**config.mk**
```make
export PLATFORM = ihp-sg13g2
export DESIGN_NAME = byte_join_stream
export DESIGN_NICKNAME = d
export VERILOG_FILES = /design/src/rtl/byte_join_stream.sv
export SDC_FILE = /design/constraint.sdc
export NUM_CORES = 1
export LEC_CHECK = 0
export BUFFER_PORTS_ARGS = -buffer_cell sg13g2_buf_2
export CORE_UTILIZATION = 48
export DETAILED_ROUTE_END_ITERATION = 8
export PLACE_DENSITY_LB_ADDON = 0.2
export SYNTH_ARGS = -nofsm -noshare
export SYNTH_HDL_FRONTEND = slang
export SYNTH_SLANG_ARGS = --single-unit
```
**constraint.sdc**
```tcl
create_clock -name clk -period 1 [get_ports clk]
set_clock_uncertainty 0.15 [all_clocks]
set_input_delay 0.2 -clock clk [delete_from_list [all_inputs] [get_ports clk]]
set_output_delay 0.2 -clock clk [all_outputs]
set_load 0.01 [all_outputs]
```
**src/rtl/byte_join_stream.sv**
```systemverilog
// Packs a byte stream into BYTES-wide words with valid/ready on both sides.
// Optional partial-word flush is enabled by defining BYTE_JOIN_FLUSH_EN.
module byte_join_stream #(
    parameter int unsigned BYTES = 2,
    parameter int unsigned CW    = $clog2(BYTES + 1)
) (
    input  logic               clk,
    input  logic               reset,
    input  logic               msb_first,
    input  logic               in_valid,
    output logic               in_ready,
    input  logic [7:0]         in_data,
    input  logic               flush,
    output logic               out_valid,
    input  logic               out_ready,
    output logic [8*BYTES-1:0] out_data,
    output logic [CW-1:0]      out_len
);

    typedef enum logic [0:0] {StFill, StHold} state_e;

    state_e             state;
    logic [CW-1:0]      cnt;
    logic               order;
    logic [8*BYTES-1:0] data;

    logic               take;
    logic               give;
    logic               last;
    logic               wr_msb;
    logic [CW-1:0]      slot;
    logic [8*BYTES-1:0] merged;

`ifndef BYTE_JOIN_FLUSH_EN
    logic unused_flush;
    assign unused_flush = flush;
`endif

    always_comb begin
        in_ready = (state == StFill) || out_ready;
        take     = in_valid && in_ready;
        give     = out_valid && out_ready;
        last     = (cnt == CW'(BYTES - 1));
        // The first byte of a word uses the live order input; later bytes use the latched one.
        wr_msb   = (cnt == '0) ? msb_first : order;
        slot     = wr_msb ? (CW'(BYTES - 1) - cnt) : cnt;
        merged   = (state == StFill) ? data : '0;
        merged[{slot, 3'b000} +: 8] = in_data;
    end

    assign out_data = data;

    always_ff @(posedge clk) begin
        if (reset) begin
            state     <= StFill;
            cnt       <= '0;
            order     <= 1'b0;
            data      <= '0;
            out_valid <= 1'b0;
            out_len   <= '0;
        end else begin
            unique case (state)
                StFill: begin
                    if (take) begin
                        data <= merged;
                        if (cnt == '0) begin
                            order <= msb_first;
                        end
                    end
                    if (take && last) begin
                        state     <= StHold;
                        cnt       <= '0;
                        out_valid <= 1'b1;
                        out_len   <= CW'(BYTES);
`ifdef BYTE_JOIN_FLUSH_EN
                    end else if (flush && (take || (cnt != '0))) begin
                        state     <= StHold;
                        cnt       <= '0;
                        out_valid <= 1'b1;
                        out_len   <= cnt + CW'(take);
`endif
                    end else if (take) begin
                        cnt <= cnt + 1'b1;
                    end
                end
                StHold: begin
                    if (give) begin
                        state     <= StFill;
                        out_valid <= 1'b0;
                        out_len   <= '0;
                        if (take) begin
                            // Back-to-back: this byte opens the next word with no bubble.
                            data  <= merged;
                            cnt   <= CW'(1);
                            order <= msb_first;
                        end else begin
                            data <= '0;
                            cnt  <= '0;
                        end
                    end
                end
                default: state <= StFill;
            endcase
        end
    end

endmodule

```
==> reports/qor_table.md, run 1 <==
| Quantity | This run |
|---|---|
| Clock-pin transition on the worst setup and hold timing paths | 0.07 ns |
| Cell count after synthesis | 141 |
| Hold path startpoint | reset |
| Standard-cell rows | 17 |
| Global placement routability congestion | 0.493 |
| Worst reg2reg path startpoint | cnt[0] |
| Final worst hold slack | 0.0369 ns |
| Via-to-Cell Ratio | 5.41 |
| Most frequently used flop master after synthesis | sg13g2_dfrbpq_1 |
| Crit. Startpoint | cnt[0] |
| Internal reg-to-reg setup slack | -0.09 ns |
| Detail-routed net length per standard cell | 20.4 um |
| Routed length on Metal4 | 255 um |
| Clock tree from TritonCTS | done |
| Sequential fraction of the synthesis area | 0.472 |
| Maximum clock frequency | 916 MHz |
| Leakage power figure | 103 nW |
| Total number of tap cells | 0 |
| Pins Over Slew Limit | 0 |
| Power density cells | 662 mW/mm2 |
| GR Util All Layers | 0.0636 |
| Placeable core region | 0.00429 mm2 |
| Skew-Pair Late Insertion Delay | 0.20 ns |
| Critical path class | reg -> reg |
| Top-count cell post-synth | sg13g2_nor2_1 |
| Final WL | 4450 um |
| Unrepaired setup endpoints after global routing | true |
| H-Tree Level Count | 2 |
| Area Growth Syn to Fin | 31.3% |
| Placed Cells | 202 |
| Diode insertion count for antenna repair | 0 |
| PnR Total Power | 1.89 mW |
| Final critical-path required period | 1.09 ns |
| Unique cell type count in the Yosys netlist | 23 |
| Setup violators final | 18 |
| Cell type contributing the most total cell area after synthesis | sg13g2_dfrbpq_1 |
| Layout cell share with drive strength beyond 1 | 0.294 |
| Run status | complete, but fails checks |
| Required time of the critical path | 0.93 ns |
| Post-synthesis average cell area | 15.4 um2 |
| Number of synthesized register bits | 21 |
| Detailed Place HPWL | 3460 um |
| Number of buffers inserted by port buffering | 31 |
| Pins over their fanout limit | 0 |
| DR DRC count | 0 |
| Detailed Routing Iterations Pass 1 | 4 |
| Classification of the worst-slack hold path | in -> reg |
| Largest vdd supply drop | 7.38 mV |
| Die Ht | 102 um |
| Slew at the pin closest to its max-slew limit | 0.137 ns |
| Routed length on Metal3 | 1750 um |
| Count of routing violations after the opening detailed-route iteration | 88 |
| Largest net degree at the start of global routing | 9 |
| Arrival time at the worst endpoint | 1.02 ns |
| Area share of the largest cell type after synthesis | 0.472 |
| Area of the mapped netlist | 0.00218 mm2 |
| Layout net count | 231 |
| Die extent in x | 102 um |
| Hold Vio Cnt, Final | 0 |
| Top-Level Pins | 34 |
| Number of buffers on the longest clock path | 2 |
| Synth Warn # | 1 |
| Number of buffers inserted during clock tree synthesis | 5 |
| Number of vias after detailed routing | 1180 |
| Final cell count without fillers | 218 |
| Vias in the first global route | 1138 |
| Type of origin of the critical path | flip-flop |
| Initial cell density of the core | 0.508 |
| Portion of the clock cycle consumed by the worst path in the final layout | 1.09 |
| MaxCap Viol Count | 0 |
| Total Die Area | 0.0105 mm2 |
| Violated checks | negative setup slack |
| Setup slack after layout | -0.0915 ns |
| Root buf cell | sg13g2_buf_2 |
| Length of routed wiring on Metal2 | 2450 um |
| Biggest area contributors in the synthesized netlist | sg13g2_dfrbpq_1 47%, sg13g2_a221oi_1 11%, sg13g2_nor2_1 10% |
| Total grt overflow | 0 |
| Global-route wire length before repair | 7200 um |
| Max Fanout on Critical Path | 8 |
| Critical Path End Type | flip-flop |
| Remaining max-slew budget at the tightest pin | 0.945 |
| Number of sinks handled by clock tree synthesis | 21 |
| Most instantiated cells after synthesis | 30 x sg13g2_nor2_1, 21 x sg13g2_dfrbpq_1, 21 x sg13g2_nand2_1, 18 x sg13g2_a21oi_1, 16 x sg13g2_a221oi_1 |
| Antenna-violating nets left | 0 |
| Initial antenna violation count | 0 |
| Hold bufs inserted after CTS | 0 |
==> cell usage in the layout, fill, tap and decap left out, types with 2 or more instances in the layout <==
master            n
sg13g2_nand2_1   21
sg13g2_nor2_1    30
sg13g2_nor2b_2    2
sg13g2_buf_8      3
sg13g2_buf_4      5
sg13g2_and2_2     3
sg13g2_dfrbpq_2   4
sg13g2_dfrbpq_1  17
sg13g2_nand2b_2   2
sg13g2_a221oi_1  16
sg13g2_buf_1     19
sg13g2_tiehi     21
sg13g2_inv_1      4
sg13g2_buf_2     41
sg13g2_o21ai_1    2
sg13g2_a21oi_1   18
==> power breakdown <==
group	switching, mW	internal, mW
clock network	0.185	0.109
registers	0.0303	1.22
logic	0.183	0.169
==> layout make-up <==
type,instances,area [um2]
clock inverter,3,16.3
multi-input combinational,102,978
tie,22,160
timing repair buffer,63,608
inverter,2,16.3
clock buffer,5,45.4
fill,236,1430
sequential,21,1040
==> critical path, cell delays in order, from the launching register on <==
cell and delay [ns]:
sg13g2_dfrbpq_2 0.21, sg13g2_nand2b_2 0.13, sg13g2_a21o_2 0.20, sg13g2_a221oi_1 0.15
sg13g2_a21oi_1 0.06, sg13g2_nor2_1 0.06
==> flip-flops by register name, summed over array words and instances, names as in the netlist <==
signal    count
state         1
out_len       1
order         1
out_data     16
cnt           2
==> what timing repair did <==
| item | CTS | global route |
|---|---|---|
| resized for setup | 7 | 10 |
| pin swaps | 4 | 2 |
| endpoints found under the setup margin | 19 | 19 |
| setup buffers | 4 | 4 |
==> metrics by stage <==
step	TNS [ns]	setup slack (ns)	util	area [um2]
finish	-0.965	-0.0915	0.667	2860
global route	-2.33	-0.173	0.667	2860
CTS	-1.15	-0.0870	0.647	2780
detailed placement	-2.02	-0.128	0.620	2660
global placement	-1.80	-0.106	0.620	2660
floorplan	-0.00383	-0.00383	-	2350
==> routing by layer <==
metal	up-vias	track usage	part of all wire
Metal2	500	0.173	0.55
Metal3	47	0.0887	0.39
Metal4	0	0.00466	0.057
Metal1	633	-	-
Metal5	-	0	0
==> final timing paths <==
kind | to | depth (start not counted)
worst min register to register | out_data[6] | 2
worst min-delay path | out_data[13] | 2
worst max register to register | out_data[10] | 5
worst max-delay path | out_data[10] | 5
==> cell families (layout without fill, tap and decap cells) <==
| kind of cell | after synthesis | after routing | synth area share |
|---|---|---|---|
| flip-flops | 21 | 21 | 0.472 |
| multiplexers | 1 | 1 | 0.00833 |
| buffers and inverters | 16 | 73 | 0.0875 |
| AO/OA/AOI/OAI | 37 | 37 | 0.196 |
| other | 2 | 22 | 0.00667 |
| AND/OR/NAND/NOR | 64 | 64 | 0.229 |
Power figures use the tool's default switching activity.
==> run 2, diff against run 1 <==
--- a/config.mk
+++ b/config.mk
@@ -8,6 +8,7 @@
 export BUFFER_PORTS_ARGS = -buffer_cell sg13g2_buf_2
 export CORE_UTILIZATION = 48
 export DETAILED_ROUTE_END_ITERATION = 8
+export GPL_TIMING_DRIVEN = 0
 export PLACE_DENSITY_LB_ADDON = 0.2
 export SYNTH_ARGS = -nofsm -noshare
 export SYNTH_HDL_FRONTEND = slang
==> reports/qor_table.md, run 2 (synthesis results as in run 1) <==
| Quantity | This run | Delta |
|---|---|---|
| Run status | complete, but fails checks |  |
| Violated checks | negative setup slack |  |
| Layout net count | 239 | +3.5% |
| Detailed Place HPWL | 3720 um | +7.5% |
| Routed length on Metal4 | 550 um | +120% |
| GR Util All Layers | 0.0771 | +0.0135 |
| Antenna-violating nets left | 0 | unchanged |
| Largest vdd supply drop | 5.43 mV | -26% |
| Power density cells | 629 mW/mm2 | -5.0% |
| Required time of the critical path | 0.93 ns | about the same |
| Initial cell density of the core | 0.508 | unchanged |
| H-Tree Level Count | 2 | unchanged |
| Global placement routability congestion | 0.492 | -0.20% |
| Number of buffers inserted during clock tree synthesis | 5 | unchanged |
| Diode insertion count for antenna repair | 0 | unchanged |
| Max FFs per register | 16 | unchanged |
| Critical path class | reg -> reg |  |
| Worst min-delay path endpoint | cnt[0] |  |
| Final cell count without fillers | 226 | +3.7% |
| Hold Vio Cnt, Final | 0 | unchanged |
| Clock tree from TritonCTS | done |  |
| DR DRC count | 0 | unchanged |
| Cell area after placement | 0.00269 mm2 | +1.2% |
| Utilization after layout | 0.740 | +0.0732 |
| Length of routed wiring on Metal2 | 2740 um | +12% |
| Vias in the first global route | 1303 | +14% |
| Hold path startpoint | in_valid |  |
| Most common cell after layout, fill and taps aside | sg13g2_buf_2 |  |
| Register share of total power | 0.626 | -0.033 |
| Placed Cells | 200 | -0.99% |
| Die Ht | 102 um | unchanged |
| Logic gate share of total power | 0.226 | +0.040 |
| Portion of the clock cycle consumed by the worst path in the final layout | 1.17 | +0.0800 |
| Layout cell share with drive strength beyond 1 | 0.336 | +0.0427 |
| Classification of the worst-slack hold path | in -> reg |  |
| MaxCap Viol Count | 0 | unchanged |
| Setup slack after layout | -0.171 ns | -0.0800 ns |
| Int Power | 1.56 mW | +4.4% |
| Total number of tap cells | 0 | unchanged |
| Number of cells traversed by the worst hold path | 3 | +1 |
| Type of origin of the critical path | flip-flop |  |
| Routed length on Metal3 | 2110 um | +21% |
| Worst reg2reg path startpoint | out_len[1] |  |
| Fraction of power consumed by the clock network | 0.148 | -0.007 |
| Detailed Routing Iterations Pass 1 | 4 | unchanged |
| Initial antenna violation count | 0 | unchanged |
| Number of buffers on the longest clock path | 2 | unchanged |
| Leakage power figure | 92.0 nW | -11% |
| Skew-Pair Late Insertion Delay | 0.20 ns | about the same |
| Max Fanout on Critical Path | 6 | -2 |
| Count of routing violations after the opening detailed-route iteration | 133 | +51% |
| Net Sw Power | 435 uW | +9.4% |
| Via-to-Cell Ratio | 5.77 | +6.6% |
| Number of sinks handled by clock tree synthesis | 21 | unchanged |
| Detail-routed net length per standard cell | 24.0 um | +17% |
| Capture instance of the worst register-to-register path | order |  |
| Unrepaired setup endpoints after global routing | true |  |
| Final standard cell area without fillers | 0.00317 mm2 | +11% |
| Most used cells in the layout excluding fill and tap cells | 40 x sg13g2_buf_2, 27 x sg13g2_nor2_1, 21 x sg13g2_tiehi |  |
| Final sum of negative setup slack | -2.31 ns | -1.34 ns |
| Arrival time at the worst endpoint | 1.10 ns | +0.08 ns |
| Slew at the pin closest to its max-slew limit | 0.193 ns | +0.0558 ns |
| Number of vias after detailed routing | 1304 | +11% |
| Clock-pin transition on the worst setup and hold timing paths | 0.06 ns | about the same |
| Number of buffers inserted by port buffering | 31 | unchanged |
| Pins Over Slew Limit | 0 | unchanged |
| Pins over their fanout limit | 0 | unchanged |
| Total grt overflow | 0 | unchanged |
| Final WL | 5410 um | +22% |
| PnR Total Power | 2.00 mW | +5.5% |
| Die extent in x | 102 um | unchanged |
| Switching share of total power | 0.218 | +0.00781 |
| Critical Path End Type | flip-flop |  |
| Remaining max-slew budget at the tightest pin | 0.923 | -0.0222 |
| Global-route wire length before repair | 8650 um | +20% |
| Maximum clock frequency | 854 MHz | -6.8% |
| Area Growth Syn to Fin | 45.8% |  |
| Number of cell instances on the worst register-to-register path | 7 | +2 |
| Internal reg-to-reg setup slack | -0.17 ns | -0.08 ns |
| Total Die Area | 0.0105 mm2 | unchanged |
| Standard-cell rows | 17 | unchanged |
| Placeable core region | 0.00429 mm2 | unchanged |
| Root buf cell | sg13g2_buf_2 |  |
| Final critical-path required period | 1.17 ns | +0.0800 ns |
| Setup violators final | 21 | +3 |
| Top-Level Pins | 34 | unchanged |
| Largest net degree at the start of global routing | 9 | unchanged |
==> run 2: changes by cell type in the layout (fill, tap and decap cells not counted), sizes merged <==
cell,previous run,this run
buf,68,75
dlygate4sd3,0,1
==> run 2: worst max path at each step <==
stage	to	from	depth (start not counted)
5_1_grt	order	out_len[1]	7
2_1_floorplan	out_data[10]	cnt[0]	6
4_1_cts	out_data[1]	out_len[1]	8
3_3_place_gp	out_data[10]	out_ready	8
6_report	order	out_len[1]	7
3_5_place_dp	out_data[1]	out_ready	10
==> run 2: area by class of cell <==
cell class / instances / area (um2)
tie: 22 / 160
inverter: 2 / 16.3
sequential: 21 / 1040
fill: 200 / 1110
multi-input combinational: 102 / 1000
buffer: 12 / 207
timing repair buffer: 59 / 693
clock buffer: 5 / 45.4
clock inverter: 3 / 16.3
==> run 2: per-stage QoR <==
step                      hold slack (ns)  worst slack (ns)
after floorplan                     0.111          -0.00383
after global placement              0.141            -0.148
after detailed placement            0.160            -0.519
after CTS                          0.0617            -0.162
after global routing               0.0733            -0.242
final                              0.0770            -0.171
==> run 2: metal layers <==
metal | up-vias | global-route usage | share of wire
Metal2 | 568 | 0.208 | 0.51
Metal5 | - | 0 | 0.0018
Metal4 | 2 | 0.0163 | 0.10
Metal3 | 82 | 0.101 | 0.39
Metal1 | 652 | - | -
==> run 2: power groups by stage <==
stage | Sequential, mW | Clock, mW | Combinational (mW)
finish | 1.25 | 0.295 | 0.451
global route | 1.25 | 0.346 | 0.496
CTS | 1.25 | 0.305 | 0.423
detailed placement | 1.27 | 0 | 0.338
global placement | 1.26 | 0 | 0.323
floorplan | 1.27 | 0 | 0.208
==> run 2: what timing repair did <==
| action | CTS | global route |
|---|---|---|
| pin swaps | 14 | 7 |
| gates resized for setup | 35 | 10 |
| setup endpoints to repair | 20 | 23 |
| hold endpoints to repair | 1 | 0 |
| hold buffers | 1 | 0 |
| setup buffers | 17 | 5 |
==> run 2: critical path: stages (launching register included) <==
cell	delay, ns
sg13g2_dfrbpq_2	0.20
sg13g2_and2_2	0.09
sg13g2_o21ai_1	0.12
sg13g2_buf_4	0.14
sg13g2_buf_8	0.08
sg13g2_nor2b_2	0.03
sg13g2_mux2_1	0.14
sg13g2_nor2b_1	0.10
==> run 3, diff against run 2 <==
--- a/config.mk
+++ b/config.mk
@@ -10,6 +10,7 @@
 export DETAILED_ROUTE_END_ITERATION = 8
 export GPL_TIMING_DRIVEN = 0
 export PLACE_DENSITY_LB_ADDON = 0.2
+export REMOVE_ABC_BUFFERS = 1
 export SYNTH_ARGS = -nofsm -noshare
 export SYNTH_HDL_FRONTEND = slang
 export SYNTH_SLANG_ARGS = --single-unit
==> reports/qor_table.md, run 3 (synthesis results as in run 1) <==
| Quantity | This run | Delta |
|---|---|---|
| Violated checks | negative setup slack |  |
| Diode insertion count for antenna repair | 0 | unchanged |
| Capture instance of the worst register-to-register path | out_data[7] |  |
| Run status | complete, but fails checks |  |
| Pins Over Slew Limit | 0 | unchanged |
| Switching share of total power | 0.215 | -0.00350 |
| DR DRC count | 0 | unchanged |
| Largest vdd supply drop | 12.1 mV | +120% |
| Total Die Area | 0.0105 mm2 | unchanged |
| Top-Level Pins | 34 | unchanged |
| Global placement routability congestion | 0.493 | +0.26% |
| Register share of total power | 0.656 | +0.030 |
| Skew-Pair Late Insertion Delay | 0.19 ns | about the same |
| Fraction of power consumed by the clock network | 0.155 | +0.007 |
| Slew at the pin closest to its max-slew limit | 0.162 ns | -0.0315 ns |
| Initial antenna violation count | 0 | unchanged |
| Maximum clock frequency | 891 MHz | +4.4% |
| GR Util All Layers | 0.0641 | -0.0130 |
| Final worst hold slack | 0.0686 ns | -0.00834 ns |
| Power density cells | 657 mW/mm2 | +4.4% |
| Hold Vio Cnt, Final | 0 | unchanged |
| Final sum of negative setup slack | -1.46 ns | +0.847 ns |
| Max FFs per register | 16 | unchanged |
| Root buf cell | sg13g2_buf_2 |  |
| Remaining max-slew budget at the tightest pin | 0.936 | +0.0126 |
| Clock-pin transition on the worst setup and hold timing paths | 0.07 ns | about the same |
| Unrepaired setup endpoints after global routing | true |  |
| Setup violators final | 17 | -19% |
| Number of buffers inserted by port buffering | 31 | unchanged |
| Die extent in x | 102 um | unchanged |
| Critical path class | reg -> reg |  |
| Standard-cell rows | 17 | unchanged |
| Setup slack after layout | -0.122 ns | +0.0490 ns |
| Global-route wire length before repair | 7450 um | -14% |
| Worst min-delay path endpoint | cnt[0] |  |
| Logic gate share of total power | 0.189 | -0.037 |
| Final critical-path required period | 1.12 ns | -0.0490 ns |
| Number of cells traversed by the worst hold path | 3 | unchanged |
| Worst reg2reg path startpoint | cnt[0] |  |
| Die Ht | 102 um | unchanged |
| Pins over their fanout limit | 0 | unchanged |
| Portion of the clock cycle consumed by the worst path in the final layout | 1.12 | -0.0490 |
| Vias in the first global route | 1214 | -6.8% |
| Number of vias after detailed routing | 1178 | -9.7% |
| Max Fanout on Critical Path | 8 | +2 |
| Layout net count | 233 | -2.5% |
| Critical Path End Type | flip-flop |  |
| PnR Total Power | 1.90 mW | -4.8% |
| Cells traversed along the worst timing path | nand2b_2 > buf_1 > and2_2 > a221oi_1 > a21oi_1 > nor2_1 |  |
| Final WL | 4660 um | -14% |
| Number of sinks handled by clock tree synthesis | 21 | unchanged |
| Detailed Place HPWL | 3240 um | -13% |
| H-Tree Level Count | 2 | unchanged |
| Total grt overflow | 0 | unchanged |
| Classification of the worst-slack hold path | in -> reg |  |
| Area Growth Syn to Fin | 33.0% |  |
| Net Sw Power | 408 uW | -6.3% |
| Total number of tap cells | 0 | unchanged |
| Arrival time at the worst endpoint | 1.04 ns | -0.06 ns |
| Top cell family by delay on the critical path | simple AND/OR/NAND/NOR gates |  |
| Worst path bufs/invs | 1 | -1 |
| Number of cell instances on the worst register-to-register path | 6 | -1 |
| Detail-routed net length per standard cell | 21.2 um | -12% |
| Count of routing violations after the opening detailed-route iteration | 79 | -41% |
| Cell type of the slowest stage on the worst timing path | sg13g2_dfrbpq_2 |  |
| Hold bufs inserted after CTS | 0 | -1 |
| Via-to-Cell Ratio | 5.35 | -7.2% |
| Number of buffers inserted during clock tree synthesis | 5 | unchanged |
| Number of buffers on the longest clock path | 2 | unchanged |
| Most common cell after layout, fill and taps aside | sg13g2_buf_2 |  |
| Layout cell share with drive strength beyond 1 | 0.291 | -0.0454 |
| Detailed Routing Iterations Pass 1 | 4 | unchanged |
| MaxCap Viol Count | 0 | unchanged |
| Slowest stage delay, CP | 0.21 ns | about the same |
| Initial cell density of the core | 0.508 | unchanged |
| Most used cells in the layout excluding fill and tap cells | 40 x sg13g2_buf_2, 29 x sg13g2_nor2_1, 23 x sg13g2_buf_1 |  |
| Clock tree from TritonCTS | done |  |
| Placeable core region | 0.00429 mm2 | unchanged |
| Internal reg-to-reg setup slack | -0.12 ns | +0.05 ns |
| Hold path startpoint | in_valid |  |
| Largest net degree at the start of global routing | 9 | unchanged |
| Int Power | 1.49 mW | -4.3% |
| Leakage power figure | 103 nW | +12% |
| Required time of the critical path | 0.92 ns | about the same |
| Antenna-violating nets left | 0 | unchanged |
| Type of origin of the critical path | flip-flop |  |
==> run 3: cell type report <==
cell class / count / area (um2)
Inverter: 2 / 21.8
Timing Repair Buffer: 65 / 640
Tie cell: 22 / 160
Sequential cell: 21 / 1040
Clock inverter: 3 / 16.3
Multi-Input combinational cell: 102 / 976
Fill cell: 226 / 1390
Clock buffer: 5 / 45.4
==> run 3: worst reg2reg max path, stage delays in order, from the launching register on <==
cell,delay [ns]
sg13g2_dfrbpq_2,0.21
sg13g2_nand2b_2,0.12
sg13g2_buf_1,0.08
sg13g2_and2_2,0.13
sg13g2_a221oi_1,0.18
sg13g2_a21oi_1,0.06
sg13g2_nor2_1,0.07
==> run 3: per-layer routing <==
metal   vias up  wire length (um)  global-route usage
Metal1      637                 -                   -
Metal2      505              2500               0.164
Metal3       36              1940              0.0973
Metal4        0               220             0.00466
Metal5        -                 0                   0
==> run 3: per-stage QoR <==
step,utilization,cell area (um2),std cells,setup WS (ns)
final,0.675,2900,220,-0.122
after global routing,0.675,2900,220,-0.233
after CTS,0.659,2830,216,-0.0873
after detailed placement,0.591,2530,193,-0.484
after global placement,0.565,2420,178,-0.803
after floorplan,-,2140,147,-0.488
==> run 3: power by group through the flow <==
stage / clock network, mW / registers [mW] / logic [mW]
6_report: 0.294 / 1.25 / 0.360
5_1_grt: 0.338 / 1.25 / 0.401
4_1_cts: 0.310 / 1.24 / 0.344
3_5_place_dp: 0 / 1.27 / 0.288
3_3_place_gp: 0 / 1.26 / 0.270
2_1_floorplan: 0 / 1.27 / 0.154
==> run 3: worst max-delay path by stage <==
| stage | startpoint | end | slack [ns] | depth (start not counted) |
|---|---|---|---|---|
| finish | cnt[0] | out_data[7] | -0.12 | 6 |
| global route | cnt[0] | out_data[0] | -0.23 | 6 |
| CTS | order | out_data[11] | -0.09 | 5 |
| detailed placement | state | out_data[9] | -0.48 | 9 |
| global placement | state | order | -0.80 | 5 |
| floorplan | state | order | -0.49 | 5 |
==> run 3: repair_timing <==
action | in CTS | in global routing
gates resized for setup | 31 | 8
setup buffers | 16 | 5
pin swaps | 11 | 4
endpoints found under the setup margin | 20 | 22
